===== src/rtl/reg_file_scoreboard.sv =====
// rtl/reg_file_scoreboard.sv - 32x32 register file with per-register result-pending scoreboard
module reg_file_scoreboard #(
    parameter int DATA_WIDTH = 32,
    parameter int ADDR_WIDTH = 5
) (
    input  logic                  clk,
    input  logic                  reset,
    input  logic [ADDR_WIDTH-1:0] rs_addr,
    input  logic [ADDR_WIDTH-1:0] rt_addr,
    output logic [DATA_WIDTH-1:0] rs_data,
    output logic [DATA_WIDTH-1:0] rt_data,
    output logic                  rs_busy,
    output logic                  rt_busy,
    input  logic                  wr_en,
    input  logic [ADDR_WIDTH-1:0] wr_addr,
    input  logic [DATA_WIDTH-1:0] wr_data,
    input  logic                  issue_en,
    input  logic [ADDR_WIDTH-1:0] issue_addr,
    output logic [ADDR_WIDTH:0]   pending_count
);
    localparam int NUM_REGS = 2 ** ADDR_WIDTH;

    logic [DATA_WIDTH-1:0] regs [NUM_REGS];
    logic [NUM_REGS-1:0]   busy;
    logic [NUM_REGS-1:0]   busy_next;
    logic [ADDR_WIDTH:0]   count_next;
    logic                  wr_valid;
    logic                  issue_valid;

    assign wr_valid    = wr_en && (wr_addr != '0);
    assign issue_valid = issue_en && (issue_addr != '0);

    // Issue is applied after the writeback clear so a newer reservation wins.
    always_comb begin
        busy_next = busy;
        if (wr_valid) begin
            busy_next[wr_addr] = 1'b0;
        end
        if (issue_valid) begin
            busy_next[issue_addr] = 1'b1;
        end
        busy_next[0] = 1'b0;
    end

    always_comb begin
        count_next = '0;
        for (int i = 1; i < NUM_REGS; i++) begin
            count_next = count_next + {{ADDR_WIDTH{1'b0}}, busy_next[i]};
        end
    end

    always_ff @(posedge clk) begin
        if (reset) begin
            for (int i = 0; i < NUM_REGS; i++) begin
                regs[i] <= '0;
            end
            busy          <= '0;
            pending_count <= '0;
        end else begin
            if (wr_valid) begin
                regs[wr_addr] <= wr_data;
            end
            busy          <= busy_next;
            pending_count <= count_next;
        end
    end

    // Writeback bypass makes the result and the cleared hazard visible in the writing cycle.
    always_comb begin
        rs_data = '0;
        rt_data = '0;
        if (rs_addr != '0) begin
            rs_data = (wr_en && (wr_addr == rs_addr)) ? wr_data : regs[rs_addr];
        end
        if (rt_addr != '0) begin
            rt_data = (wr_en && (wr_addr == rt_addr)) ? wr_data : regs[rt_addr];
        end
    end

    assign rs_busy = (rs_addr != '0) && busy[rs_addr] && !(wr_en && (wr_addr == rs_addr));
    assign rt_busy = (rt_addr != '0) && busy[rt_addr] && !(wr_en && (wr_addr == rt_addr));

endmodule


===== config.mk =====
export PLATFORM = asap7
export DESIGN_NAME = reg_file_scoreboard
export DESIGN_NICKNAME = d
export VERILOG_FILES = /design/src/rtl/reg_file_scoreboard.sv
export SDC_FILE = /design/constraint.sdc
export NUM_CORES = 2
export LEC_CHECK = 0
export BUFFER_PORTS_ARGS = -buffer_cell BUFx2_ASAP7_75t_R
export CAP_MARGIN = 0
export CORE_MARGIN = 1
export CORE_UTILIZATION = 50
export CORNER = TC
export DETAILED_ROUTE_END_ITERATION = 8
export PLACE_DENSITY = 0.67
export REMOVE_ABC_BUFFERS = 1
export SYNTH_ARGS = -nofsm -noshare
export SYNTH_HDL_FRONTEND = slang
export SYNTH_SLANG_ARGS = --single-unit

===== constraint.sdc =====
# times in ps, capacitances in fF
create_clock -name clk -period 1110 [get_ports clk]
set_input_delay 55.5 -clock clk [delete_from_list [all_inputs] [get_ports clk]]
set_output_delay 55.5 -clock clk [all_outputs]
set_load 3 [all_outputs]

=== Word level (Yosys, flattened, before mapping) ===
Memory sizes are Yosys's and may differ from the RTL's.
Cells that the tools add are included.

* Output and inout bits: 72
* Bits in writable memories: 1,024
* Bits in registers: 38
* Memories: 1

* Equality and inequality tests: 2
* Bitwise gates (word level): 3
* Multiplexer cells: 22
* Add/sub/neg operators: 30
* Reductions and logical operators: 17
* Magnitude comparators: 6

{| class="wikitable"
|+ Memory list
! name !! words !! bits a word !! read ports !! clocked after Yosys merged registers in !! write ports !! line !! source
|-
| regs || 32 || 32 || 2 || 0 || 32 || 23 || <nowiki>logic [DATA_WIDTH-1:0] regs [NUM_REGS];</nowiki>
|}

{| class="wikitable"
|+ Operator list
! operator !! number
|-
| $mux 32 || 7
|-
| $add 6x1->6 || 25
|-
| $and 32x32->32 || 1
|-
| $not 32->32 || 1
|-
| $or 32x32->32 || 1
|-
| $reduce_or 32->1 || 1
|-
| $lt 5x6->1 const B || 4
|-
| $reduce_bool 5->1 || 4
|-
| $bmux 1 s5 || 2
|-
| $demux 1 s5 || 2
|-
| $eq 5x5->1 || 2
|-
| $ge 5x1->1 const B || 2
|-
| $logic_and 1x1->1 || 10
|-
| $mux 1 || 10
|-
| $add 5x1->6 || 1
|-
| $add 4x1->5 || 1
|-
| $mux 5 || 1
|-
| $add 3x1->4 || 1
|-
| $add 2x1->3 || 1
|-
| $add 1x1->2 || 1
|-
| $logic_not 1->1 || 2
|}

=== Longest topological paths before layout ===
* Word-level depth: 39
* Gate-level depth with buffers: 27

=== Least setup slack after synthesis ===
OpenSTA, ideal clock, no wires.

* Kind: input-to-reg
* From: input port wr_addr[3]
* To: register pending_count[3]
* Cell stages on the path: 27
* Arrival time: 805.1 ps
* Setup slack: 287.8 ps
* Cells stage by stage: BUFx2 NOR2x1 AND3x1 BUFx2 BUFx3 NAND2x1 INVx1 OAI22x1 FAx1 INVx1 FAx1 INVx1 FAx1 INVx1 FAx1 INVx1 FAx1 INVx1 FAx1 INVx1 FAx1 INVx1 FAx1 FAx1 XNOR2x2 XNOR2x2 AND2x2

{| class="wikitable"
|+ RTL lines
! what !! line !! source
|-
| start, declared || 15 || <nowiki>input logic [ADDR_WIDTH-1:0] wr_addr,</nowiki>
|-
| $lt 5x6->1 (not written as such) or $ge 5x1->1 (tied branches) || 37 || <nowiki>busy_next[wr_addr] = 1'b0;</nowiki>
|-
| $logic_and 1x1->1 (not written as such) || 37 ||
|-
| $mux 1 (not written as such) || 37 ||
|-
| $demux 1 s5 || 37 ||
|-
| $not 32->32 (no source line) || -- ||
|-
| $and 32x32->32 (no source line) || -- ||
|-
| $mux 32 * || 36 || <nowiki>if (wr_valid) begin</nowiki>
|-
| $or 32x32->32 (no source line) || -- ||
|-
| $mux 32 * || 39 || <nowiki>if (issue_valid) begin</nowiki>
|-
| named net busy_next[6] || 25 || <nowiki>logic [NUM_REGS-1:0] busy_next;</nowiki>
|-
| $add 5x1->6 * || 48 || <nowiki>count_next = count_next + {{ADDR_WIDTH{1'b0}}, busy_next[i]};</nowiki>
|-
| $add 6x1->6 * (25 in a row) || 48 ||
|-
| end signal, assigned || 64 || <nowiki>pending_count <= count_next;</nowiki>
|-
| end, declared || 19 || <nowiki>output logic [ADDR_WIDTH:0] pending_count</nowiki>
|}

The timed path passes the listed nets; every way through them passes the cells marked *.
A chain may end at the register's enable or synchronous reset.

=== Worst setup path in the final report ===
* From: input port wr_addr[1]
* To: register pending_count[3]

{| class="wikitable"
|+ RTL lines
! what !! line
|-
| $lt 5x6->1 (not written as such) or $ge 5x1->1 (tied branches) || 37
|-
| $logic_and 1x1->1 (not written as such) || 37
|-
| $mux 1 (not written as such) || 37
|-
| $demux 1 s5 || 37
|-
| $not 32->32 (no source line) || --
|-
| $and 32x32->32 (no source line) || --
|-
| $mux 32 * || 36
|-
| $or 32x32->32 (no source line) || --
|-
| $mux 32 * || 39
|-
| named net busy_next[8] || 25
|-
| $add 6x1->6 * (24 in a row) || 48
|}

Marks and branches as above.

==> impl_metrics.json <==
{
  "drc": 0,
  "period_needed_ps": 789,
  "critPathBufInv": 8,
  "cts_htree_levels": 2,
  "power_density_mw_per_mm2": 2850,
  "ys_warn_count": 1,
  "root_buffer": "BUFx16f",
  "postCtsSetupBuffers": 0,
  "rsz0062_at_grt": "false",
  "ys_ff_latch": 1028,
  "synth.area.top_cells": "DFFHQNx1 33%, OA211x2 23%, NAND2x1 13%",
  "path_cells": "BUFx2 > NOR2x1 > NAND2x1 > AO21x1 > FAx1 > INVx1 > FAx1 > INVx1 > FAx1 > INVx1 > FAx1 > INVx1 > FAx1 > INVx1 > FAx1 > INVx1 > FAx1 > INVx1 > FAx1 > FAx1 > XNOR2x2 > XNOR2x2 > AND2x2",
  "clock_skew_ps": 7.92,
  "crit_path_frequent_cell": "FAx1",
  "numPortBuffers": 126,
  "diodes": 0,
  "dp.final_hpwl_um": 15400,
  "reg2reg_to": "pending_count[3]",
  "clock-sinks": 1028,
  "cts_tree": "done",
  "routed_wl_um": 29900,
  "synth_ff_type": "DFFHQNx1",
  "swShare_pct": 25.6,
  "cp-start-kind": "input pin",
  "ios": 128,
  "leakage_nw": 889,
  "finalMaxSlewViolations": 119,
  "finalHoldViolations": 0,
  "pwr-share-seq_pct": 43.3,
  "worstHoldEndpoint": "busy[30]",
  "final_core_util_pct": 50.2,
  "cp.required_ps": 1188,
  "grt_pass1_vias": 62591,
  "vias": 76669,
  "r2r-start": "busy[1]",
  "arrival_ps": 867,
  "initial_core_util_pct": 50.3,
  "drive_gt1_share_pct": 40.2,
  "min_from": "issue_addr[1]",
  "netlist.area_leader.share_pct": 32.6,
  "comb_power_share_pct": 15.7,
  "postSynthCellCount": 7602,
  "cts.hold.buffers_added": 0,
  "multi_input_area_um2": 521,
  "post_cts_resized": 0,
  "reg2reg_slack_ps": 376,
  "p_int_mw": 1.94,
  "die_x_um": 44.9,
  "ff2ff_path_depth": 21,
  "clk_pin_slew_ps": 17,
  "max_stage_delay_ps": 90,
  "grt_max_degree": 187,
  "die_y_um": 44.9,
  "worstSkewPairLatency_ps": 100,
  "coreArea_mm2": 0.00183,
  "synth_area_um2": 920,
  "maxSlewHeadroom_pct": -25.7,
  "max_cap_violations": 0,
  "fin_nets": 7091,
  "tns_ps": 0,
  "die_area_mm2": 0.00201,
  "grt_pass1_wl_um": 41200,
  "clkPwrFrac_pct": 41.0,
  "min_delay_path_depth": 3,
  "synth_common_cells": "1,827 x OA211x2, 1,322 x NAND2x1, 1,028 x DFFHQNx1",
  "synth-seq-area-share_pct": 32.6,
  "p_switching_mw": 0.670,
  "place.gp.congestion": 0.589,
  "hold_path_class": "input pin to register",
  "drt_iter0_markers": 2493,
  "dr.pass1.iters": 7,
  "failed_checks": "max-slew violations",
  "synthToLayoutAreaGrowth_pct": -0.255,
  "crit_path_end_kind": "register",
  "layout.area.seq_um2": 300,
  "drt-vias-per-instance": 10.3,
  "min_period_over_period_pct": 71.1,
  "wl_per_cell_um": 4.01,
  "crit_family": "adder cells",
  "syn_avg_cell_area_um2": 0.121,
  "async_flop_share_pct": 0,
  "synth_top_area_cell": "DFFHQNx1",
  "cp_slowest_cell": "NOR2x1",
  "cts_buffer_depth": 3,
  "worst_slew_pin_slew_ps": 402,
  "yosysMostFrequentCell": "OA211x2",
  "grt-ovfl-total": 0,
  "status": "finished with violations",
  "final-setup-viol-count": 0,
  "rows": 158,
  "cts_buffers": 58,
  "path_class": "input pin to register",
  "netlist-cell-type-count": 40,
  "path_max_fanout": 22,
  "grt_usage_pct": 16.9,
  "worst_ir_drop_vdd_v": 0.00353,
  "filler_cell_count": 9260,
  "ant_nets": 0,
  "timing.fmax_mhz": 1270
}
## power by group through the flow
stage	logic (mW)	clock network, mW	registers, mW
after floorplan	0.248	0	1.17
after global placement	0.398	0	1.17
after detailed placement	0.399	0	1.17
after CTS	0.400	1.06	1.13
after global routing	0.420	1.10	1.13
final	0.411	1.07	1.13
## layout by cell type, fill, tap and decap left out, types with 4 or more instances in the layout
cell type / count
BUFx4f: 14
AOI22x1: 5
BUFx24: 63
INVx2: 4
AND2x2: 144
BUFx16f: 5
INVx3: 7
AO32x1: 33
OA21x2: 335
INVx1: 634
OAI22x1: 6
OA31x2: 31
AO221x1: 11
NAND2x2: 4
OR4x1: 111
AO33x2: 4
AND3x1: 46
BUFx10: 18
NOR2x1: 28
XNOR2x2: 8
AOI211x1: 55
FAx1: 24
OA33x2: 40
AO21x1: 637
NAND2x1: 1322
OR2x2: 68
OA211x2: 1827
BUFx3: 97
OR3x1: 163
DFFHQNx1: 1028
OAI21x1: 106
INVx4: 4
BUFx8: 4
BUFx6f: 21
XOR2x2: 4
BUFx2: 127
AND4x1: 6
## cells by family (layout without fill, tap and decap cells)
kind of cell	count (synthesis)	after routing	share of synthesized area, %
XOR/XNOR	12	12	0.209
AND/OR/NAND/NOR	1896	1896	18.3
adder cells (fa/ha/maj)	26	26	0.561
buffers and inverters	1548	1001	10.8
flip-flops	1028	1028	32.6
other	1	1	0.00476
AO/OA/AOI/OAI	3091	3091	37.6
## final cells by class
class | instances | area share [%]
Sequential cell | 1028 | 32.7
Inverter | 645 | 3.11
Clock buffer | 98 | 3.57
Tap cell | 396 | 1.26
Clock inverter | 6 | 0.0827
Tie cell | 1 | 0.00477
Multi-Input combinational cell | 5025 | 56.7
Timing Repair Buffer | 252 | 2.54
## tightest hold or removal path: stages
cell and delay, ps:
BUFx2 19, AO32x1 31, AND2x2 22
## per-layer routing
layer | up-vias | track usage [%] | share of wire [%] | wire length, um
M4 | 555 | 5.03 | 17 | 5020
M2 | 42640 | 41.2 | 34 | 10100
M3 | 7701 | 33.6 | 47 | 14000
M6 | 0 | 0 | 0.044 | 13
M7 | - | 0 | 0 | 0
M5 | 15 | 2.62 | 2.4 | 707
M1 | 25758 | - | - | -
## state kept, by name (all words and copies together) (netlist names)
signal,cells
busy,31
regs,992
pending_count,5
## through the flow
stage	hold WS [ps]	power (mW)	std cells	area [um2]	setup WS, ps
2_1_floorplan	51.0	1.42	6699	849	-903
3_3_place_gp	67.0	1.57	7346	883	231
3_5_place_dp	67.0	1.57	7346	883	236
4_1_cts	1.93	2.60	7450	917	344
5_1_grt	6.61	2.65	7451	917	293
6_report	17.9	2.61	7451	917	321
## how the worst max path moves through the flow
stage	slack (ps)	depth (start not counted)	from	endpoint
2_1_floorplan	-903	5	reset	regs[4][0]
3_3_place_gp	231	24	wr_addr[1]	pending_count[3]
3_5_place_dp	236	23	wr_addr[1]	pending_count[3]
4_1_cts	344	23	wr_addr[1]	pending_count[3]
5_1_grt	293	23	wr_addr[1]	pending_count[3]
6_report	321	23	wr_addr[1]	pending_count[3]
Note: power is estimated with default switching activity, not from simulation.
